===== config.mk =====
export PLATFORM = ihp-sg13g2
export DESIGN_NAME = seq_mult_ctrl
export DESIGN_NICKNAME = d
export VERILOG_FILES = /design/src/rtl/seq_mult_ctrl.sv
export SDC_FILE = /design/constraint.sdc
export NUM_CORES = 1
export LEC_CHECK = 0
export BUFFER_PORTS_ARGS = -buffer_cell sg13g2_buf_4
export CORE_AREA = 18 18 81 84
export CTS_CLUSTER_SIZE = 7
export DETAILED_ROUTE_END_ITERATION = 12
export DIE_AREA = 0 0 99 102
export PLACE_DENSITY = 0.3
export SYNTH_ARGS = -nofsm -noshare
export SYNTH_HDL_FRONTEND = slang
export SYNTH_SLANG_ARGS = --single-unit

===== constraint.sdc =====
create_clock -name clk -period 1.7 [get_ports clk]
set_clock_uncertainty 0.05 [all_clocks]
set_input_delay 0.425 -clock clk [delete_from_list [all_inputs] [get_ports clk]]
set_output_delay 0.425 -clock clk [all_outputs]
set_load 0.05 [all_outputs]

===== src/rtl/seq_mult_ctrl.sv =====
// ---------------------------------------------------------------------------
// seq_mult_ctrl
//
// Control FSM for a shift-add sequential multiplier. It sequences one
// multiplication as LOAD -> STEPS add/shift steps -> DONE. The step count is
// kept by an external counter, and the last step is flagged by that counter's
// count_check output. Operands are accepted, and the product is returned,
// through a valid/ready handshake.
//
// Optional feature (compile-time macro SEQ_MULT_STEP_CHECK_EN):
//   A shadow step counter cross-checks the external count_check flag. Any
//   misalignment sets a sticky step_err. The error is report-only, so the FSM
//   still leaves CALC on count_check. When the macro is undefined, step_err
//   is tied low.
//
// Ports
//   clk            in   rising-edge clock
//   reset_n        in   asynchronous assert, synchronous release, active low
//   in_valid       in   operands present on the datapath inputs
//   in_ready       out  controller idle and able to accept operands
//   multiplier_lsb in   LSB of the datapath multiplier shift register
//   count_check    in   external step counter is at its last value
//   load           out  one-cycle strobe: capture operands, clear accumulator
//   add_shift      out  step with add (accumulate multiplicand, then shift)
//   shift          out  step without add (shift only)
//   out_valid      out  product valid on the datapath outputs
//   out_ready      in   consumer accepts the product
//   busy           out  operation in progress (LOAD or CALC)
//   step_err       out  sticky step-alignment error (optional feature)
// ---------------------------------------------------------------------------
module seq_mult_ctrl (
  input  logic clk,
  input  logic reset_n,
  input  logic in_valid,
  output logic in_ready,
  input  logic multiplier_lsb,
  input  logic count_check,
  output logic load,
  output logic add_shift,
  output logic shift,
  output logic out_valid,
  input  logic out_ready,
  output logic busy,
  output logic step_err
);

  typedef enum logic [1:0] {
    IDLE = 2'd0,
    LOAD = 2'd1,
    CALC = 2'd2,
    DONE = 2'd3
  } state_t;

  state_t state;
  state_t state_next;

  // -------------------------------------------------------------------------
  // State register
  // -------------------------------------------------------------------------
  // NOTE: sequential state uses non-blocking assignments, so every flop
  // samples pre-edge values and simulation matches the synthesized hardware.
  always_ff @(posedge clk or negedge reset_n) begin
    if (!reset_n) begin
      state <= IDLE;
    end else begin
      state <= state_next;
    end
  end

  // -------------------------------------------------------------------------
  // Next-state logic
  // -------------------------------------------------------------------------
  // NOTE: a default assignment at the top of every always_comb makes each
  // output fully specified on every path, which prevents latch inference.
  always_comb begin
    state_next = state;
    case (state)
      IDLE:    if (in_valid)    state_next = LOAD;
      LOAD:                     state_next = CALC;
      // The step taken while count_check is high is the final one.
      CALC:    if (count_check) state_next = DONE;
      DONE:    if (out_ready)   state_next = IDLE;
      default:                  state_next = IDLE;
    endcase
  end

  // -------------------------------------------------------------------------
  // Output decode
  // -------------------------------------------------------------------------
  // The handshake outputs depend on state only, so in_valid and out_ready
  // never reach in_ready or out_valid combinationally. Within CALC, the step
  // type follows the datapath multiplier LSB of the current cycle.
  always_comb begin
    in_ready  = 1'b0;
    load      = 1'b0;
    add_shift = 1'b0;
    shift     = 1'b0;
    out_valid = 1'b0;
    busy      = 1'b0;
    case (state)
      IDLE: in_ready = 1'b1;
      LOAD: begin
        load = 1'b1;
        busy = 1'b1;
      end
      CALC: begin
        busy      = 1'b1;
        add_shift = multiplier_lsb;
        shift     = ~multiplier_lsb;
      end
      DONE: out_valid = 1'b1;
      default: ;
    endcase
  end

`ifdef SEQ_MULT_STEP_CHECK_EN
  // -------------------------------------------------------------------------
  // Shadow step counter and alignment check
  // -------------------------------------------------------------------------
  localparam int WIDTH_C = 4;
  localparam int STEPS   = 2 ** WIDTH_C;
  localparam logic [WIDTH_C-1:0] LAST_STEP = WIDTH_C'(STEPS - 1);

  logic [WIDTH_C-1:0] shadow_count;
  logic               step_err_q;
  logic               in_calc;

  assign in_calc = (state == CALC);

  // On every step, count_check must be high exactly when the shadow count
  // sits on the last step. A mismatch in either direction is an error.
  always_ff @(posedge clk or negedge reset_n) begin
    if (!reset_n) begin
      shadow_count <= '0;
      step_err_q   <= 1'b0;
    end else begin
      if (state == LOAD) begin
        shadow_count <= '0;
      end else if (in_calc) begin
        shadow_count <= shadow_count + 1'b1;
      end
      if (in_calc && (count_check != (shadow_count == LAST_STEP))) begin
        step_err_q <= 1'b1;
      end
    end
  end

  assign step_err = step_err_q;
`else
  assign step_err = 1'b0;
`endif

endmodule


-- Word level (Yosys, flattened, before mapping)
Index checks and enable logic that the tools add are counted.
- bits in registers: 2
- bits in writable memories: 0
- input port bits: 6
- memory bits (read-only): 0
- memories: 0
- bits in latches: 0
- output and inout bits: 7
- reductions and logical operators: 3
- div/mod/pow operators: 0
- mux-type cells: 10
- equal/unequal tests: 6
- bitwise operators: 1
- shift-type cells: 0
- order comparisons: 0
- multipliers: 0
- add/sub/neg operators: 0
- operators with widths (operator ; count):
    2-bit one-hot mux with 4 select lines ; 1
    1-bit 2-to-1 mux ; 6
    2-bit 2-to-1 mux ; 3
    2-bit inequality test, second input constant ; 3
    2-bit equality test, second input constant ; 2
    3-bit AND reduction ; 1
    2-bit by 1-bit equality test with 1-bit output, second input constant ; 1
    2-bit zero test ; 1
    2-bit OR reduction ; 1
    1-bit inverter ; 1

-- Longest topological paths before layout
Gate-level depths: netlist of the first run.
- depth after elaboration: 3
- mapped depth: 2

-- Worst setup path after synthesis of the first run
Ideal clock, no wire load.
- kind: input -> output
- start: input multiplier_lsb
- end: output add_shift
- setup slack: 0.295 ns
- stages: 2
- data required time: 1.225 ns
- buffers on the path: 0
- data arrival time: 0.930 ns
- path through: inv_1 -> nor3_1
- cells in the longest elaborated chain, start to end: 1
- RTL lines (item ; RTL line ; RTL):
    start, declared ; 36 ; input logic multiplier_lsb,
    1-bit 2-to-1 mux ; 100 ; case (state)
    end, declared ; 39 ; output logic add_shift,
Every way passes these cells.

-- Worst setup path in the final report of the first run
Same ends and word-level chain as after synthesis.

==> results.cfg, run 1 <==
[finish]
fin_util_pct = 10.4
regMostFlops = state
multiInputGateArea_um2 = 112
layout-drive-gt1-share_pct = 48.3
finalInstanceArea_um2 = 415
fillCellCount = 318
reg_top3 = state (2)
layout.nets = 37
diodes = 0
seq_area_um2 = 98.0
most-common-layout-cells = buf_4, buf_2
syn_to_final_growth_pct = 76.2
final_cells = 29
largest_reg_flops = 2
layout_commonest_cell = buf_4

[global_route]
grt_overflow = 0
track_usage_pct = 1.28
grt_max_degree = 8
antenna_found_initial = 0
first_global_vias = 149
grt_pass1_wl_um = 1170

[timing]
rsz0062_at_grt = false
slew_headroom_pct = 94.1
slew_viol_final = 0
setup_tns_ns = 0
finalSetupViolations = 0
drv_fanout = 0
setup_slack_ns = 0.461
fmax_ghz = 0.807
hold_viol = 0
period_minus_slack_ns = 1.24
tightestPinTransition_ns = 0.147
fin_crit_sh_pct = 72.9

[synthesis]
syn_avg_cell_area_um2 = 14.7
ys_types = 11
synth_xor_area_share_pct = 6.15
synth_nets = 22
synth_mux_area_share_pct = 15.4
synthCells = 16
synth_area_um2 = 236
synth_comb_area_leader = simple AND/OR/NAND/NOR gates
synth-seq-area-share_pct = 41.5
yosys_warnings = 1
synth_compound_area_share_pct = 3.85
synthSimpleGateAreaFrac_pct = 22.3
ys_ff_latch = 2

[power]
p_per_area_mw_per_mm2 = 1030
p_leak_nw = 224
vdd_drop_max_mv = 3.54

[clock_network]
cts_hold_buf = 0
clockBufferDepth = 2
clock_sinks = 2
cts_tree = built
path_clk_slew_ns = 0.02
clk_latency_ns = 0.13
numCtsBuffers = 3
cts_setup_buffers = 0
ctsResizeCount = 0
cts_root_buf = buf_2
h-tree-depth = 1

[placement]
dpl_worst_slack_ns = 0.455
port_buffers = 11
place_inst = 26
placed_area_um2 = 388
gp_congestion = 0.480

[worst_setup_path]
timing.critical_path.from = multiplier_lsb
cp.required_ns = 1.22
worstRegToRegCells = 2
crit_family = buffers and inverters
critical_path_depth = 4
worst_setup_path_start_kind = input port
crit_end = add_shift
arrival_ns = 0.76
worst_setup_path_end_kind = output pin
critical_path_class = in2out
reg2reg_to = state[0]$_DFFE_PN0P_
cpMostUsedCell = buf_4
cp_max_fo = 2
r2r_slack_ns = 0.99
r2r_start = state[1]$_DFFE_PN0P_
cpPeakStageDelay_ns = 0.16
critPathSlowestCell = buf_4
crit_path_cell_trace = buf_4 -> inv_1 -> nor3_1 -> buf_4
cp_num_buf_inv = 3

[floorplan]
die_area_mm2 = 0.0101
die_y_um = 102
core_area_mm2 = 0.00401
num_rows = 17
taps = 0
floorplan.initialDensity_pct = 5.88
die_w_um = 99
io_pins = 13

[run_status]
outcome = finished, final reports clean

[route]
firstDrtPassIters = 2
vias = 126
drt-initial-drc-count = 2
wl_per_cell_um = 25.1
drt-total-wl_um = 729
post-route-drc-count = 0
antenna_left = 0
via_per_inst = 4.34

[run]
max_cap_viol_count = 0

[hold_path]
holdCritPathClass = reg2reg
[per-stage QoR]
step	power [W]	hold slack [ns]
floorplan	0.000280	0.323
global placement	0.000383	0.375
detailed placement	0.000382	0.369
CTS	0.000436	0.379
global route	0.000454	0.407
finish	0.000426	0.368
[worst min path at each step]
stage	from	end	slack, ns	cells past startpoint
3_3_place_gp	state[0]$_DFFE_PN0P_	state[0]$_DFFE_PN0P_	0.37	1
3_5_place_dp	state[0]$_DFFE_PN0P_	state[0]$_DFFE_PN0P_	0.37	1
5_1_grt	reset_n	state[0]$_DFFE_PN0P_	0.41	1
6_report	state[0]$_DFFE_PN0P_	state[0]$_DFFE_PN0P_	0.37	1
4_1_cts	state[0]$_DFFE_PN0P_	state[0]$_DFFE_PN0P_	0.38	1
2_1_floorplan	state[0]$_DFFE_PN0P_	state[0]$_DFFE_PN0P_	0.32	1
[where the power goes]
group	internal [W]	switching [W]
logic	0.000106	0.000149
registers	0.0000930	0.0000264
clock network	0.0000342	0.0000177
[synth_stat cells]
master	instances	area share [%]
buf_1	1	3.1
a21oi_1	1	3.8
nor2_1	1	3.1
dfrbpq_1	2	42
xor2_1	1	6.2
inv_1	2	4.6
nor2b_1	2	7.7
and2_1	1	3.8
mux2_1	2	15
tielo	1	3.1
nor3_1	2	7.7
[area by class of cell]
class / instances / area share, %
Timing Repair Buffer: 11 / 38.4
Multi-Input combinational cell: 10 / 27.1
Sequential cell: 2 / 23.6
Clock buffer: 3 / 6.55
Inverter: 2 / 2.62
Tie cell: 1 / 1.75
[layer usage]
metal	wire, um	share of wire, %	track usage (%)	vias up
Metal1	-	-	-	78
Metal2	464	64	3.90	48
Metal3	264	36	1.49	0
Metal4	0	0	0	0
Metal5	0	0	0	-
[cells by family (layout without fill, tap and decap cells)]
family / Yosys count / count (layout)
simple gates: 6 / 6
buf+inv: 3 / 16
mux: 2 / 2
flops: 2 / 2
other cells: 1 / 1
compound gates: 1 / 1
xor+xnor: 1 / 1
(Power assumes the default switching activity.)
==> run 2, diff against run 1 <==
==> constraint.sdc (replaced) <==
create_clock -name clk -period 1.21 [get_ports clk]
set_clock_uncertainty 0.05 [all_clocks]
set_input_delay 0.3025 -clock clk [delete_from_list [all_inputs] [get_ports clk]]
set_output_delay 0.3025 -clock clk [all_outputs]
set_load 0.05 [all_outputs]
==> run 2 against run 1 <==
Effect of this change:
- critical path depth shrank 1
- largest cell class unchanged
- critical endpoint unchanged
- power grew 41%
- highest routed layer unchanged
- cell area is the same
- first-iteration DRC count grew to 3.5 times the previous value
==> results.cfg, run 2 (synthesized netlist as in run 1, its figures left out) <==
[run_status]
outcome = finished, final reports clean

[finish]
finalInstanceArea_um2 = 415
diodes = 0
syn_to_final_growth_pct = 76.2
fillCellCount = 318
regMostFlops = state
multiInputGateArea_um2 = 112
seq_area_um2 = 98.0
most-common-layout-cells = buf_4, buf_2
layout_commonest_cell = buf_4
largest_reg_flops = 2
layout.nets = 37
reg_top3 = state (2)
layout-drive-gt1-share_pct = 48.3

[timing]
finalSetupViolations = 0
rsz0062_at_grt = false
tightestPinTransition_ns = 0.152
slew_viol_final = 0
slew_headroom_pct = 93.9
drv_fanout = 0
fmax_ghz = 0.923
setup_tns_ns = 0
fin_crit_sh_pct = 89.6
hold_viol = 0
period_minus_slack_ns = 1.08
setup_slack_ns = 0.126

[floorplan]
core_area_mm2 = 0.00401
io_pins = 13
taps = 0
die_y_um = 102
floorplan.initialDensity_pct = 5.88
die_area_mm2 = 0.0101
die_w_um = 99
num_rows = 17

[worst_setup_path]
critPathSlowestCell = dfrbpq_1
reg2reg_to = state[0]$_DFFE_PN0P_
worstRegToRegCells = 2
r2r_slack_ns = 0.50
r2r_start = state[1]$_DFFE_PN0P_
cp_max_fo = 7
crit_path_cell_trace = inv_1 -> nor3_1 -> buf_4
worst_setup_path_start_kind = register
worst_setup_path_end_kind = output pin
arrival_ns = 0.73
cpPeakStageDelay_ns = 0.25
cp.required_ns = 0.86
critical_path_class = reg2out

[clock_network]
numCtsBuffers = 3
cts_hold_buf = 0
path_clk_slew_ns = 0.02
clock_sinks = 2
cts_setup_buffers = 0
clockBufferDepth = 2
cts_tree = built
h-tree-depth = 1
clk_latency_ns = 0.13
cts_root_buf = buf_2
ctsResizeCount = 0

[run]
max_cap_viol_count = 0

[power]
power_w = 0.000599
p_leak_nw = 224
vdd_drop_max_mv = 3.76
p_per_area_mw_per_mm2 = 1440

[placement]
port_buffers = 11
dpl_worst_slack_ns = 0.205
gp_congestion = 0.486
placed_area_um2 = 388

[global_route]
first_global_vias = 145
grt_pass1_wl_um = 1120
track_usage_pct = 1.29
grt_overflow = 0
antenna_found_initial = 0
grt_max_degree = 8

[route]
post-route-drc-count = 0
wl_metal3_um = 283
via_per_inst = 4.62
drt-initial-drc-count = 7
wl_metal2_um = 466
wl_per_cell_um = 25.8
wl_metal4_um = 0
firstDrtPassIters = 2
antenna_left = 0
vias = 134
drt-total-wl_um = 749

[hold_path]
min_from = out_ready
hold_depth = 2
holdPathEnd = state[1]$_DFFE_PN0P_
holdCritPathClass = in2reg
-- run 2: metal layers --
metal   vias to the layer above  GRT usage, %  share of wire, %
Metal1                       76             -                 -
Metal2                       58          4.04                62
Metal3                        0          1.41                38
Metal4                        0             0                 0
Metal5                        -             0                 0
-- run 2: layout make-up --
class,instances,share of cell area (%)
Timing Repair Buffer,11,38.4
Multi-Input combinational cell,10,27.1
Tie cell,1,1.75
Clock buffer,3,6.55
Sequential cell,2,23.6
Inverter,2,2.62
-- run 2: how the worst max path moves through the flow --
stage,endpoint,startpoint,cells after the start
floorplan,add_shift,multiplier_lsb,2
global placement,add_shift,multiplier_lsb,4
detailed placement,add_shift,multiplier_lsb,4
CTS,add_shift,state[1]$_DFFE_PN0P_,3
global route,add_shift,state[1]$_DFFE_PN0P_,3
finish,add_shift,state[1]$_DFFE_PN0P_,3
-- run 2: stage by stage --
step / hold slack [ns] / std cells / utilization, %
after CTS: 0.277 / 29 / 10.4
after global placement: 0.375 / 26 / 9.68
after global routing: 0.281 / 29 / 10.4
after detailed placement: 0.373 / 26 / 9.68
final: 0.278 / 29 / 10.4
after floorplan: 0.323 / 16 / -
-- run 2: worst max-delay path: cells and delay by family, from the launching register on --
kind                   cells  cell delay [ns]
and+or+nand+nor            1             0.12
DFF                        1             0.25
buffers and inverters      2             0.23
-- run 2: where the power goes --
| group | switching, W | total [W] | internal [W] |
|---|---|---|---|
| sequential | 0.0000375 | 0.000168 | 0.000131 |
| clock | 0.0000232 | 0.0000714 | 0.0000480 |
| combinational | 0.000211 | 0.000360 | 0.000149 |
